$ cat src/rtl/imm_gen_pipe.sv
// imm_gen_pipe - registered immediate generator between fetch and decode.
//
// Takes one instruction word plus its PC per valid/ready beat. For each beat it
// produces the sign- or zero-extended immediate (I/S/B/U/J, shift amount and,
// optionally, CSR zimm), a class code, and PC+imm. The output is available one
// cycle after acceptance. A 2-entry skid buffer lets in_ready come straight
// from a flop, so there is no combinational path from out_ready to in_ready.
//
// Build option: define IMM_GEN_CSR_EN to decode CSRRWI/CSRRSI/CSRRCI as
// class CSRZ. When it is undefined, those encodings decode as NONE.
//
// Parameters: XLEN (32 or 64), TAG_W (>= 1)
// Ports:
//   clk, rst_n                     clock, synchronous active-low reset
//   in_valid/in_ready              input handshake (in_ready is registered)
//   in_inst, in_pc, in_tag         instruction word, its PC, opaque tag
//   out_valid/out_ready            output handshake
//   out_imm, out_type              extended immediate, class
//                                  (0 NONE, 1 I, 2 S, 3 B, 4 U, 5 J, 6 SHAMT, 7 CSRZ)
//   out_pc_imm, out_tag            in_pc + imm (wraps), tag of the beat
//   flush                          discard all held beats and any same-cycle input
//
// state | meaning
// EMPTY | nothing held, out_valid = 0
// ONE   | output register holds a beat
// TWO   | output register and skid register both hold beats, in_ready = 0
module imm_gen_pipe #(
  parameter int XLEN  = 32,
  parameter int TAG_W = 4
) (
  input  logic             clk,
  input  logic             rst_n,
  input  logic             in_valid,
  output logic             in_ready,
  input  logic [31:0]      in_inst,
  input  logic [XLEN-1:0]  in_pc,
  input  logic [TAG_W-1:0] in_tag,
  output logic             out_valid,
  input  logic             out_ready,
  output logic [XLEN-1:0]  out_imm,
  output logic [2:0]       out_type,
  output logic [XLEN-1:0]  out_pc_imm,
  output logic [TAG_W-1:0] out_tag,
  input  logic             flush
);

  generate
    if (XLEN != 32 && XLEN != 64) begin : g_bad_xlen
      $error("imm_gen_pipe: XLEN must be 32 or 64");
    end
    if (TAG_W < 1) begin : g_bad_tag
      $error("imm_gen_pipe: TAG_W must be >= 1");
    end
  endgenerate

  localparam logic [2:0] T_NONE  = 3'd0;
  localparam logic [2:0] T_I     = 3'd1;
  localparam logic [2:0] T_S     = 3'd2;
  localparam logic [2:0] T_B     = 3'd3;
  localparam logic [2:0] T_U     = 3'd4;
  localparam logic [2:0] T_J     = 3'd5;
  localparam logic [2:0] T_SHAMT = 3'd6;
`ifdef IMM_GEN_CSR_EN
  localparam logic [2:0] T_CSRZ  = 3'd7;
`endif

  localparam logic [6:0] OP_LOAD   = 7'b0000011;
  localparam logic [6:0] OP_IMM    = 7'b0010011;
  localparam logic [6:0] OP_IMM32  = 7'b0011011;
  localparam logic [6:0] OP_JALR   = 7'b1100111;
  localparam logic [6:0] OP_STORE  = 7'b0100011;
  localparam logic [6:0] OP_BRANCH = 7'b1100011;
  localparam logic [6:0] OP_LUI    = 7'b0110111;
  localparam logic [6:0] OP_AUIPC  = 7'b0010111;
  localparam logic [6:0] OP_JAL    = 7'b1101111;
`ifdef IMM_GEN_CSR_EN
  localparam logic [6:0] OP_SYSTEM = 7'b1110011;
`endif

  typedef enum logic [1:0] {EMPTY, ONE, TWO} state_t;

  state_t state, next_state;

  // ---------------------------------------------------------------- decode
  logic [XLEN-1:0] dec_imm;
  logic [2:0]      dec_type;
  logic [XLEN-1:0] dec_pc_imm;

  logic [6:0]        opcode;
  logic [2:0]        funct3;
  logic signed [11:0] imm_i12;
  logic signed [11:0] imm_s12;
  logic signed [12:0] imm_b13;
  logic signed [31:0] imm_u32;
  logic signed [20:0] imm_j21;
  logic               is_shift;

  assign opcode   = in_inst[6:0];
  assign funct3   = in_inst[14:12];
  assign is_shift = (funct3 == 3'b001) || (funct3 == 3'b101);

  // Raw fields are held as signed locals so that the XLEN'() size cast
  // sign-extends from inst[31] for every width, including U on XLEN=64.
  assign imm_i12 = in_inst[31:20];
  assign imm_s12 = {in_inst[31:25], in_inst[11:7]};
  assign imm_b13 = {in_inst[31], in_inst[7], in_inst[30:25], in_inst[11:8], 1'b0};
  assign imm_u32 = {in_inst[31:12], 12'b0};
  assign imm_j21 = {in_inst[31], in_inst[19:12], in_inst[20], in_inst[30:21], 1'b0};

  always_comb begin
    dec_imm  = '0;
    dec_type = T_NONE;
    case (opcode)
      OP_LOAD, OP_JALR: begin
        dec_imm  = XLEN'(imm_i12);
        dec_type = T_I;
      end
      OP_IMM: begin
        if (is_shift) begin
          // Only the shamt field is used; funct7/funct6 (e.g. the SRAI bit 30) never reaches out_imm.
          dec_imm  = (XLEN == 64) ? XLEN'(in_inst[25:20]) : XLEN'(in_inst[24:20]);
          dec_type = T_SHAMT;
        end else begin
          dec_imm  = XLEN'(imm_i12);
          dec_type = T_I;
        end
      end
      OP_IMM32: begin
        if (XLEN == 64) begin
          if (is_shift) begin
            dec_imm  = XLEN'(in_inst[24:20]);
            dec_type = T_SHAMT;
          end else begin
            dec_imm  = XLEN'(imm_i12);
            dec_type = T_I;
          end
        end
      end
      OP_STORE: begin
        dec_imm  = XLEN'(imm_s12);
        dec_type = T_S;
      end
      OP_BRANCH: begin
        dec_imm  = XLEN'(imm_b13);
        dec_type = T_B;
      end
      OP_LUI, OP_AUIPC: begin
        dec_imm  = XLEN'(imm_u32);
        dec_type = T_U;
      end
      OP_JAL: begin
        dec_imm  = XLEN'(imm_j21);
        dec_type = T_J;
      end
`ifdef IMM_GEN_CSR_EN
      OP_SYSTEM: begin
        if (funct3[2]) begin
          dec_imm  = XLEN'(in_inst[19:15]);
          dec_type = T_CSRZ;
        end
      end
`endif
      default: begin
        dec_imm  = '0;
        dec_type = T_NONE;
      end
    endcase
  end

  assign dec_pc_imm = in_pc + dec_imm;

  // ---------------------------------------------------------------- control
  logic in_xfer, out_xfer;
  logic ld_out_in, ld_out_skid, ld_skid;

  assign out_valid = (state != EMPTY);
  assign in_xfer   = in_valid & in_ready;
  assign out_xfer  = out_valid & out_ready;

  always_ff @(posedge clk) begin
    if (!rst_n) begin
      state    <= EMPTY;
      in_ready <= 1'b1;
    end else begin
      state    <= next_state;
      in_ready <= (next_state != TWO);
    end
  end

  always_comb begin
    next_state  = state;
    ld_out_in   = 1'b0;
    ld_out_skid = 1'b0;
    ld_skid     = 1'b0;
    case (state)
      EMPTY: begin
        if (in_xfer) begin
          next_state = ONE;
          ld_out_in  = 1'b1;
        end
      end
      ONE: begin
        if (in_xfer && out_xfer) begin
          ld_out_in = 1'b1;
        end else if (in_xfer) begin
          next_state = TWO;
          ld_skid    = 1'b1;
        end else if (out_xfer) begin
          next_state = EMPTY;
        end
      end
      TWO: begin
        if (out_xfer) begin
          next_state  = ONE;
          ld_out_skid = 1'b1;
        end
      end
      default: next_state = EMPTY;
    endcase
    if (flush) begin
      next_state  = EMPTY;
      ld_out_in   = 1'b0;
      ld_out_skid = 1'b0;
      ld_skid     = 1'b0;
    end
  end

  // ---------------------------------------------------------------- data
  logic [XLEN-1:0]  skid_imm;
  logic [2:0]       skid_type;
  logic [XLEN-1:0]  skid_pc_imm;
  logic [TAG_W-1:0] skid_tag;

  always_ff @(posedge clk) begin
    if (!rst_n || flush) begin
      out_imm     <= '0;
      out_type    <= T_NONE;
      out_pc_imm  <= '0;
      out_tag     <= '0;
      skid_imm    <= '0;
      skid_type   <= T_NONE;
      skid_pc_imm <= '0;
      skid_tag    <= '0;
    end else begin
      if (ld_out_in) begin
        out_imm    <= dec_imm;
        out_type   <= dec_type;
        out_pc_imm <= dec_pc_imm;
        out_tag    <= in_tag;
      end else if (ld_out_skid) begin
        out_imm    <= skid_imm;
        out_type   <= skid_type;
        out_pc_imm <= skid_pc_imm;
        out_tag    <= skid_tag;
      end
      if (ld_skid) begin
        skid_imm    <= dec_imm;
        skid_type   <= dec_type;
        skid_pc_imm <= dec_pc_imm;
        skid_tag    <= in_tag;
      end
    end
  end

endmodule

$ cat config.mk
export PLATFORM = asap7
export DESIGN_NAME = imm_gen_pipe
export DESIGN_NICKNAME = d
export VERILOG_FILES = /design/src/rtl/imm_gen_pipe.sv
export SDC_FILE = /design/constraint.sdc
export NUM_CORES = 1
export LEC_CHECK = 0
export BUFFER_PORTS_ARGS = -buffer_cell BUFx2_ASAP7_75t_R
export CAP_MARGIN = 30
export CORE_ASPECT_RATIO = 0.8
export CORE_UTILIZATION = 50
export CORNER = BC
export CTS_CLUSTER_DIAMETER = 50
export DETAILED_ROUTE_END_ITERATION = 16
export GPL_TIMING_DRIVEN = 0
export HOLD_SLACK_MARGIN = 5.0
export PLACE_DENSITY = 0.72
export SYNTH_ARGS = -nofsm -noshare
export SYNTH_HDL_FRONTEND = slang
export SYNTH_SLANG_ARGS = --single-unit
$ cat constraint.sdc
# times in ps, capacitances in fF
create_clock -name clk -period 1033 [get_ports clk]
set_input_delay 206.6 -clock clk [delete_from_list [all_inputs] [get_ports clk]]
set_output_delay 206.6 -clock clk [all_outputs]
set_load 2 [all_outputs]
# Word-level counts from Yosys, hierarchy flattened
# Index checks and enable logic that the tools add are counted.
dict set report word_totals {
  regBits 145
  in_bits 73
  out_inout_bits 73
  wordCells 64
}
dict set report classes {
  n_addsub 1
  n_eq_ne 13
  mux 29
  bitwise 2
  reduce_logical 9
}
# operator count
set op_table {}
lappend op_table {{32-bit one-hot mux with 6 select lines} 1}
lappend op_table {{32-bit two-way mux} 5}
lappend op_table {{32-bit adder} 1}
lappend op_table {{7-bit == test, second input constant} 3}
lappend op_table {{3-bit one-hot mux with 6 select lines} 1}
lappend op_table {{7-bit by 5-bit == test with 1-bit output, second input constant} 2}
lappend op_table {{7-bit by 6-bit == test with 1-bit output, second input constant} 2}
lappend op_table {{2-bit two-way mux} 6}
lappend op_table {{1-bit two-way mux} 9}
lappend op_table {{3-bit two-way mux} 3}
lappend op_table {{4-bit two-way mux} 2}
lappend op_table {{7-bit by 2-bit == test with 1-bit output, second input constant} 1}
lappend op_table {{2-bit one-hot mux with 3 select lines} 1}
lappend op_table {{2-bit nonzero test} 2}
lappend op_table {{2-bit OR reduction} 2}
lappend op_table {{3-bit by 1-bit == test with 1-bit output, second input constant} 1}
lappend op_table {{3-bit == test, second input constant} 1}
lappend op_table {{1-bit AND} 2}
lappend op_table {{2-bit by 1-bit == test with 1-bit output, second input constant} 1}
lappend op_table {{2-bit == test, second input constant} 1}
lappend op_table {{2-bit zero test} 1}
lappend op_table {{1-bit logical OR} 2}
lappend op_table {{2-bit != test, second input constant} 1}
lappend op_table {{1-bit one-hot mux with 2 select lines} 1}
lappend op_table {{other kinds (2)} 2}

# Longest topological paths before layout
# Gate-level depths: netlist of run 1.
dict set report depth {
  word_depth 8
  mapped_depth 18
  ltp_nobuf 16
}

# Least setup slack after synthesis of run 1
# No wires, ideal clock.
dict set report synth_path {
  kind {input port to flip-flop}
  startpoint {in in_inst[2]}
  endpoint {reg skid_pc_imm[24]}
  setup_ps 9.0
  t_arrival_ps 566.6
  t_required_ps 1024.0
  setup_slack_ps 457.5
  cell_stages 17
  path_buffers 2
  path_cell_list {BUFx6f > AND3x1 > BUFx3 > AND5x2 > OA21x2 > OR2x2 > AND2x2 > FAx1 > AO32x1 > AO33x2 > MAJx2 > AO211x2 > AO211x2 > AO21x1 > AO221x1 > AND4x1 > OR3x1}
}
dict set report synth_between {
  elab_chain_cells 4
  elab_cells_between_ends 12
  classes_between {1 x add/sub; 8 x eq/ne; 1 x mux; 2 x reduce/logical}
}
# element line
set synth_rtl {}
lappend synth_rtl {{start: declaration} 35} ;# input logic [31:0] in_inst,
lappend synth_rtl {{7-bit by 6-bit == test with 1-bit output, or another cell as far along} 113} ;# case (opcode)
lappend synth_rtl {{2-bit OR reduction} 113}
lappend synth_rtl {{32-bit one-hot mux with 6 select lines (*)} 113}
lappend synth_rtl {{32-bit adder (*)} 170} ;# assign dec_pc_imm = in_pc + dec_imm;
lappend synth_rtl {{end signal: assignment} 259} ;# skid_pc_imm <= dec_pc_imm;
lappend synth_rtl {{end: declaration} 231} ;# logic [XLEN-1:0] skid_pc_imm;
# Every way passes the cells marked *; elsewhere a longest branch is shown, timed or not.
# A chain may end at the register's enable or synchronous reset.

# Worst setup path in the final report of run 1
dict set report layout_path {
  startpoint {in in_inst[0]}
  endpoint {reg out_pc_imm[24]}
}
dict set report layout_between {
  elab_chain_cells 5
  elab_cells_between_ends 13
  classes_between {1 x add/sub; 8 x eq/ne; 2 x mux; 2 x reduce/logical}
}
# element line
set layout_rtl {}
lappend layout_rtl {{7-bit by 6-bit == test with 1-bit output, or another cell as far along} 113}
lappend layout_rtl {{2-bit OR reduction} 113}
lappend layout_rtl {{32-bit one-hot mux with 6 select lines (*)} 113}
lappend layout_rtl {{32-bit adder (*)} 170}
lappend layout_rtl {{32-bit two-way mux (*)} 245} ;# if (ld_out_in) begin
lappend layout_rtl {{end signal: assignment} 248} ;# out_pc_imm <= dec_pc_imm;
lappend layout_rtl {{end signal: assignment} 253} ;# out_pc_imm <= skid_pc_imm;
lappend layout_rtl {{end: declaration} 42} ;# output logic [XLEN-1:0] out_pc_imm,
# Marks and branches as above.

==> flow_metrics.tcl, run 1 <==
set metrics [dict create \
    post_layout_nonfiller_instances 1688 \
    final_routed_drc_violation_total 0 \
    pwr-share-comb 0.184 \
    p_int_mw 0.385 \
    synth_area_um2 163 \
    via_count 14100 \
    min_to "skid_pc_imm[20]" \
    tritoncts "built" \
    dr_wl_m4_um 681 \
    timing.setup.tns_ps 0 \
    cp_common_cell "AO211x2_ASAP7_75t_R" \
    seq_power_share 0.397 \
    yosys.area.top_type "DFFHQNx1_ASAP7_75t_R" \
    cts_inserted_buffers 17 \
    clockBufferDepth 2 \
    route.detailed.wl_per_inst_um 2.77 \
    ctsHtreeMaxLevel 4 \
    largest_family_of_logic_cells_by_synthesized_area "compound AO/OA/AOI/OAI gates" \
    worstHoldPathCells 2 \
    required_ps 1091 \
    placement_rows 59 \
    n_antenna_cell 0 \
    placedInstanceArea_um2 176 \
    achievable-frequency_ghz 1.81 \
    synth_xor_area_frac 0.0472 \
    drt_pass1_iterations 4 \
    grt_first_pass_wirelength_mm 6.90 \
    synth_flop_cell "DFFHQNx1_ASAP7_75t_R" \
    cts_resized 0 \
    synth_simple_gate_area_frac 0.272 \
    share_of_final_layout_standard_cells_stronger_than_drive_strength_1 0.468 \
    grt_max_degree 17 \
    layout.cells.most_common_list "BUFx2_ASAP7_75t_R, INVx1_ASAP7_75t_R, DFFHQNx1_ASAP7_75t_R" \
    stdcell_area_um2 183 \
    num_io_pins 146 \
    wl_m3_mm 2.15 \
    cts.sink_count 145 \
    outcome "completed" \
    worstRegToRegCells 9 \
    syn_to_final_growth_pct 12.0 \
    timing.max_cap.violations 0 \
    ir_worst_vdd_mv 1.59 \
    timing.critical_path.to_type "flop" \
    synth_compound_area_frac 0.310 \
    count_of_buffers_added_by_post_cts_timing_repair_for_setup 0 \
    drt-initial-drc-count 423 \
    ys_seq_area_frac 0.259 \
    period_needed_ps 552 \
    cts_hold_repair.buffers 0 \
    synthesis.area_per_instance_um2 0.116 \
    final.setup_skew_ps 4.76 \
    clk_root_buffer_cell "BUFx4_ASAP7_75t_R" \
    core_area_um2 321 \
    netSwitchingPower_mw 0.160 \
    setup_viol_count_final 0 \
    number_of_library_cell_types_mapped_by_synthesis 43 \
    min-delay-path-class "flop to flop" \
    postSynthCellCount 1407 \
    critical_path.slowest_cell "AND5x2_ASAP7_75t_R" \
    p_total_mw 0.545 \
    gr-total-overflow 0 \
    rr_startpoint "state[1]" \
    clock_network_latency_to_the_later_pin_of_the_worst_skew_pair_ps 64 \
    mostFrequentLayoutCell "BUFx2_ASAP7_75t_R" \
    worst-path-max-fanout 9 \
    rsz0062_at_grt "false" \
    port_buffers 131 \
    wl_m2_mm 1.72 \
    crit_type "input pin to flop" \
    chip_height_um 18.2 \
    die_width_um 22.2 \
    placed_cells 1656 \
    clockPowerShare 0.420 \
    dieArea_um2 404 \
    drv_slew 0 \
    maxSlewHeadroom 0.560 \
    route.detailed.vias_per_inst 8.34 \
    yosysWarnings 1 \
    place.gp.congestion 0.640 \
    post-place-ws_ps 420 \
    synth_fa_ha_area_frac 0.0197 \
    slowest_delay_ps 38 \
    worstPathCellList "BUFx2 -> AND3x1 -> BUFx3 -> AND5x2 -> OA21x2 -> OR2x2 -> AND2x2 -> FAx1 -> AO32x1 -> AO33x2 -> MAJx2 -> AO211x2 -> AO211x2 -> AO21x1 -> AO221x1 -> AND4x1 -> OR3x1" \
    critPathArrivalTime_ps 609 \
    netlist_top_cells_area "DFFHQNx1_ASAP7_75t_R, OA211x2_ASAP7_75t_R, AO21x1_ASAP7_75t_R" \
    finalHoldViolations 0 \
    synth_async_sr_flop_share 0 \
    swShare 0.293 \
    pwr_cell_area_nw_per_um2 2980 \
    max_slew.worst_pin.slew_ps 141 \
    fin_crit_sh 0.534 \
    ff_latch_count_synth 145 \
    reg2reg_slack_ps 778 \
    layout.nets 1631 \
    drtAntennaViolNets 0 \
    rr_endpoint "out_pc_imm[4]" \
    leakage_nw 136 \
    grt.total_usage 0.139 \
    synthDominantCellAreaShare 0.259 \
    cts.clk_slew.worst_paths_ps 13 \
    detailedPlacementHpwl_mm 3.77 \
    min-delay-start "skid_pc_imm[20]" \
    cp-start-kind "input pin" \
    initial_core_util 0.509 \
    timing_startpoint_of_the_critical_path "in_inst[0]" \
    grt_pass1_vias 12100 \
    setup_slack_of_the_critical_path_after_layout_ps 481 \
    wl_mm 4.68 \
    syn_nets 1481 \
]
-- stage by stage --
step	hold slack [ps]	util
global route	44.2	0.571
floorplan	41.3	-
global placement	42.2	0.550
finish	42.9	0.571
detailed placement	42.2	0.550
CTS	42.8	0.571
-- per-layer routing --
metal	share of wire	vias to the layer above	GRT usage
M1	-	5219	-
M2	0.37	7551	0.344
M3	0.46	1150	0.269
M4	0.15	156	0.0395
M5	0.027	0	0.0263
M6	0	0	0
M7	0	-	0
-- worst max path at each step --
stage	endpoint	slack [ps]
final	out_pc_imm[24]	481
after global routing	skid_pc_imm[24]	478
after CTS	skid_pc_imm[24]	488
after detailed placement	out_pc_imm[24]	420
after global placement	out_pc_imm[24]	422
after floorplan	skid_pc_imm[24]	457
-- state kept, by name (all words and copies together), names as in the netlist, 3 cells and up --
register,flops
out_imm,32
out_pc_imm,32
out_tag,4
out_type,3
skid_imm,32
skid_pc_imm,32
skid_tag,4
skid_type,3
-- power by group through the flow --
stage	Clock [mW]	Sequential [mW]	Combinational [mW]
after floorplan	0	0.223	0.0754
after global placement	0	0.223	0.0982
after detailed placement	0	0.223	0.0989
after CTS	0.228	0.216	0.0990
after global routing	0.235	0.216	0.103
final	0.229	0.216	0.100
-- critical path: cells and delay by family --
family | cells | cell delay [ps]
and+or+nand+nor | 6 | 134
adders and majority gates | 2 | 46
buffers and inverters | 2 | 33
AOI/OAI and AO/OA | 7 | 183
-- cells in the mapped netlist, types with 23 or more instances --
master / number
INVx1_ASAP7_75t_R: 171
DFFHQNx1_ASAP7_75t_R: 145
OA211x2_ASAP7_75t_R: 133
AO21x1_ASAP7_75t_R: 119
NAND2x1_ASAP7_75t_R: 113
AND2x2_ASAP7_75t_R: 106
BUFx2_ASAP7_75t_R: 97
OR2x2_ASAP7_75t_R: 80
OA21x2_ASAP7_75t_R: 45
OR3x1_ASAP7_75t_R: 45
AND3x1_ASAP7_75t_R: 40
XNOR2x2_ASAP7_75t_R: 27
NOR2x1_ASAP7_75t_R: 24
AND4x1_ASAP7_75t_R: 23
MAJx2_ASAP7_75t_R: 23
-- cell type report --
type	instances	area [um^2]
clock inverters	12	2.35
well taps	118	3.44
repair buffers	131	9.55
fillers	1782	138
flip-flops and latches	145	42.3
plain buffers	103	7.71
multi-input cells	988	106
clock buffers	20	4.27
inverters	171	7.48
-- cell families after synthesis --
group | count (synthesis)
compound gates | 436
xor+xnor | 48
fa+ha+maj | 24
buf+inv | 274
flops | 145
simple gates | 480
(Power assumes the default switching activity.)
==> inputs of run 2 (changes only) <==
Settings changed: PLACE_DENSITY 0.72 to 0.74.
Clock period 1033 ps to 470 ps, I/O delays scaled along.
==> run 2 against run 1 <==
  * Die area did not move
  * Clock power is 140% higher
  * Final area about the same
  * Non-clock buffer count unchanged
  * Register-to-register slack got worse by 560 ps
  * First-iteration DRC count decreased by 25%
  * Flip-flop and latch count stayed put
  * Hold slack about the same
  * Clock skew is 0.67 ps lower
  * Cell count unchanged
  * Utilization barely moved
  * Routed wire length is 0.66% lower
  * Highest routed layer is now M7
==> flow_metrics.tcl, run 2 (same netlist as run 1, synthesis figures left out) <==
set metrics [dict create \
    pwr_cell_area_nw_per_um2 6770 \
    finalHoldViolations 0 \
    cts_resized 0 \
    rsz0062_at_grt "false" \
    route.detailed.vias_per_inst 8.27 \
    grt_max_degree 17 \
    n_antenna_cell 0 \
    period_needed_ps 439 \
    clock_network_latency_to_the_later_pin_of_the_worst_skew_pair_ps 63 \
    clockBufferDepth 2 \
    timing.setup.tns_ps 0 \
    drt-initial-drc-count 319 \
    mostFrequentLayoutCell "BUFx2_ASAP7_75t_R" \
    share_of_final_layout_standard_cells_stronger_than_drive_strength_1 0.468 \
    placedInstanceArea_um2 176 \
    cts_inserted_buffers 17 \
    initial_core_util 0.509 \
    rr_endpoint "out_imm[29]" \
    groute.layer.m2.usage 0.338 \
    count_of_buffers_added_by_post_cts_timing_repair_for_setup 0 \
    maxSlewHeadroom 0.658 \
    chip_height_um 18.2 \
    detailedPlacementHpwl_mm 3.77 \
    min_to "skid_pc_imm[20]" \
    gr-max-usage-layer "M2" \
    die_width_um 22.2 \
    wl_mm 4.65 \
    grt.total_usage 0.138 \
    stdcell_area_um2 183 \
    required_ps 525 \
    cts.clk_slew.worst_paths_ps 12 \
    final_routed_drc_violation_total 0 \
    placement_rows 59 \
    tritoncts "built" \
    route.detailed.wl_per_inst_um 2.76 \
    fillerInstances 1744 \
    core_area_um2 321 \
    drv_slew 0 \
    cts_hold_repair.buffers 0 \
    via_count 14000 \
    layout.cells.most_common_list "BUFx2_ASAP7_75t_R, INVx1_ASAP7_75t_R, DFFHQNx1_ASAP7_75t_R" \
    min-delay-path-class "flop to flop" \
    grt_first_pass_wirelength_mm 6.83 \
    drt_pass1_iterations 4 \
    cts.sink_count 145 \
    post-place-ws_ps -30.3 \
    rr_startpoint "state[1]" \
    fin_crit_sh 0.933 \
    cp-start-kind "input pin" \
    timing.critical_path.to_type "flop" \
    num_io_pins 146 \
    ir_worst_vdd_mv 3.87 \
    reg2reg_slack_ps 219 \
    dieArea_um2 404 \
    layout.nets 1631 \
    setup_slack_of_the_critical_path_after_layout_ps 31.3 \
    clk_root_buffer_cell "BUFx4_ASAP7_75t_R" \
    worst-path-max-fanout 9 \
    syn_to_final_growth_pct 12.0 \
    max_slew.worst_pin.slew_ps 110 \
    final.setup_skew_ps 4.09 \
    grtUsagem3 0.262 \
    globalRoutem4Util 0.0470 \
    achievable-frequency_ghz 2.28 \
    min-delay-start "skid_pc_imm[20]" \
    worstHoldPathCells 2 \
    outcome "completed" \
    drtAntennaViolNets 0 \
    timing.max_cap.violations 0 \
    critPathArrivalTime_ps 494 \
    crit_type "input pin to flop" \
    place.gp.congestion 0.649 \
    ctsHtreeMaxLevel 4 \
    gr-total-overflow 0 \
    setup_viol_count_final 0 \
    worstRegToRegCells 9 \
    grt_pass1_vias 12100 \
    p_total_mw 1.24 \
    port_buffers 131 \
    leakage_nw 137 \
]
run 2: worst max-delay path, stage by stage:
cell and delay [ps]:
BUFx2_ASAP7_75t_R 15, AND3x1_ASAP7_75t_R 19, BUFx3_ASAP7_75t_R 18, AND5x2_ASAP7_75t_R 37, OA21x2_ASAP7_75t_R 20, OR2x2_ASAP7_75t_R 20
AND2x2_ASAP7_75t_R 19, FAx1_ASAP7_75t_R 23, AO32x1_ASAP7_75t_R 31, AO33x2_ASAP7_75t_R 34, MAJx2_ASAP7_75t_R 24, AO211x2_ASAP7_75t_R 20
AO211x2_ASAP7_75t_R 19, AO21x1_ASAP7_75t_R 23, AO221x1_ASAP7_75t_R 35, AND4x1_ASAP7_75t_R 19, OR3x1_ASAP7_75t_R 20
run 2: worst max-delay path by stage:
stage	startpoint	endpoint	cells past startpoint
5_1_grt	in_inst[1]	out_pc_imm[24]	17
2_1_floorplan	in_inst[2]	skid_pc_imm[24]	17
6_report	in_inst[1]	skid_pc_imm[24]	17
3_3_place_gp	in_inst[1]	skid_pc_imm[24]	17
4_1_cts	in_inst[1]	skid_pc_imm[24]	17
3_5_place_dp	in_inst[0]	out_pc_imm[24]	17
run 2: power breakdown:
part	total (mW)	internal (mW)	leakage (nW)	switching, mW
combinational	0.219	0.0943	107	0.125
sequential	0.475	0.473	23.9	0.00210
clock	0.545	0.332	5.82	0.213
total	1.24	0.899	137	0.340
run 2: cell type report:
type | instances | area (um^2) | area share
multi-input cells | 988 | 106 | 0.579
flip-flops and latches | 145 | 42.3 | 0.231
repair buffers | 131 | 9.55 | 0.0522
plain buffers | 103 | 7.71 | 0.0421
inverters | 171 | 7.48 | 0.0409
clock buffers | 22 | 5.19 | 0.0284
well taps | 118 | 3.44 | 0.0188
clock inverters | 10 | 1.37 | 0.00749
run 2: routing by layer:
layer | vias up | part of all wire | wire [um]
M7 | - | 0.00086 | 4
M6 | 2 | 0.00043 | 2
M5 | 6 | 0.025 | 115
M4 | 127 | 0.17 | 772
M3 | 1165 | 0.45 | 2100
M2 | 7445 | 0.36 | 1660
M1 | 5219 | - | -
run 2: metrics by stage:
step | utilization | std cells | hold WS [ps]
floorplan | - | 1407 | 41.3
global placement | 0.550 | 1656 | 42.2
detailed placement | 0.550 | 1656 | 42.4
CTS | 0.570 | 1688 | 43.0
global route | 0.570 | 1688 | 45.0
finish | 0.570 | 1688 | 42.9
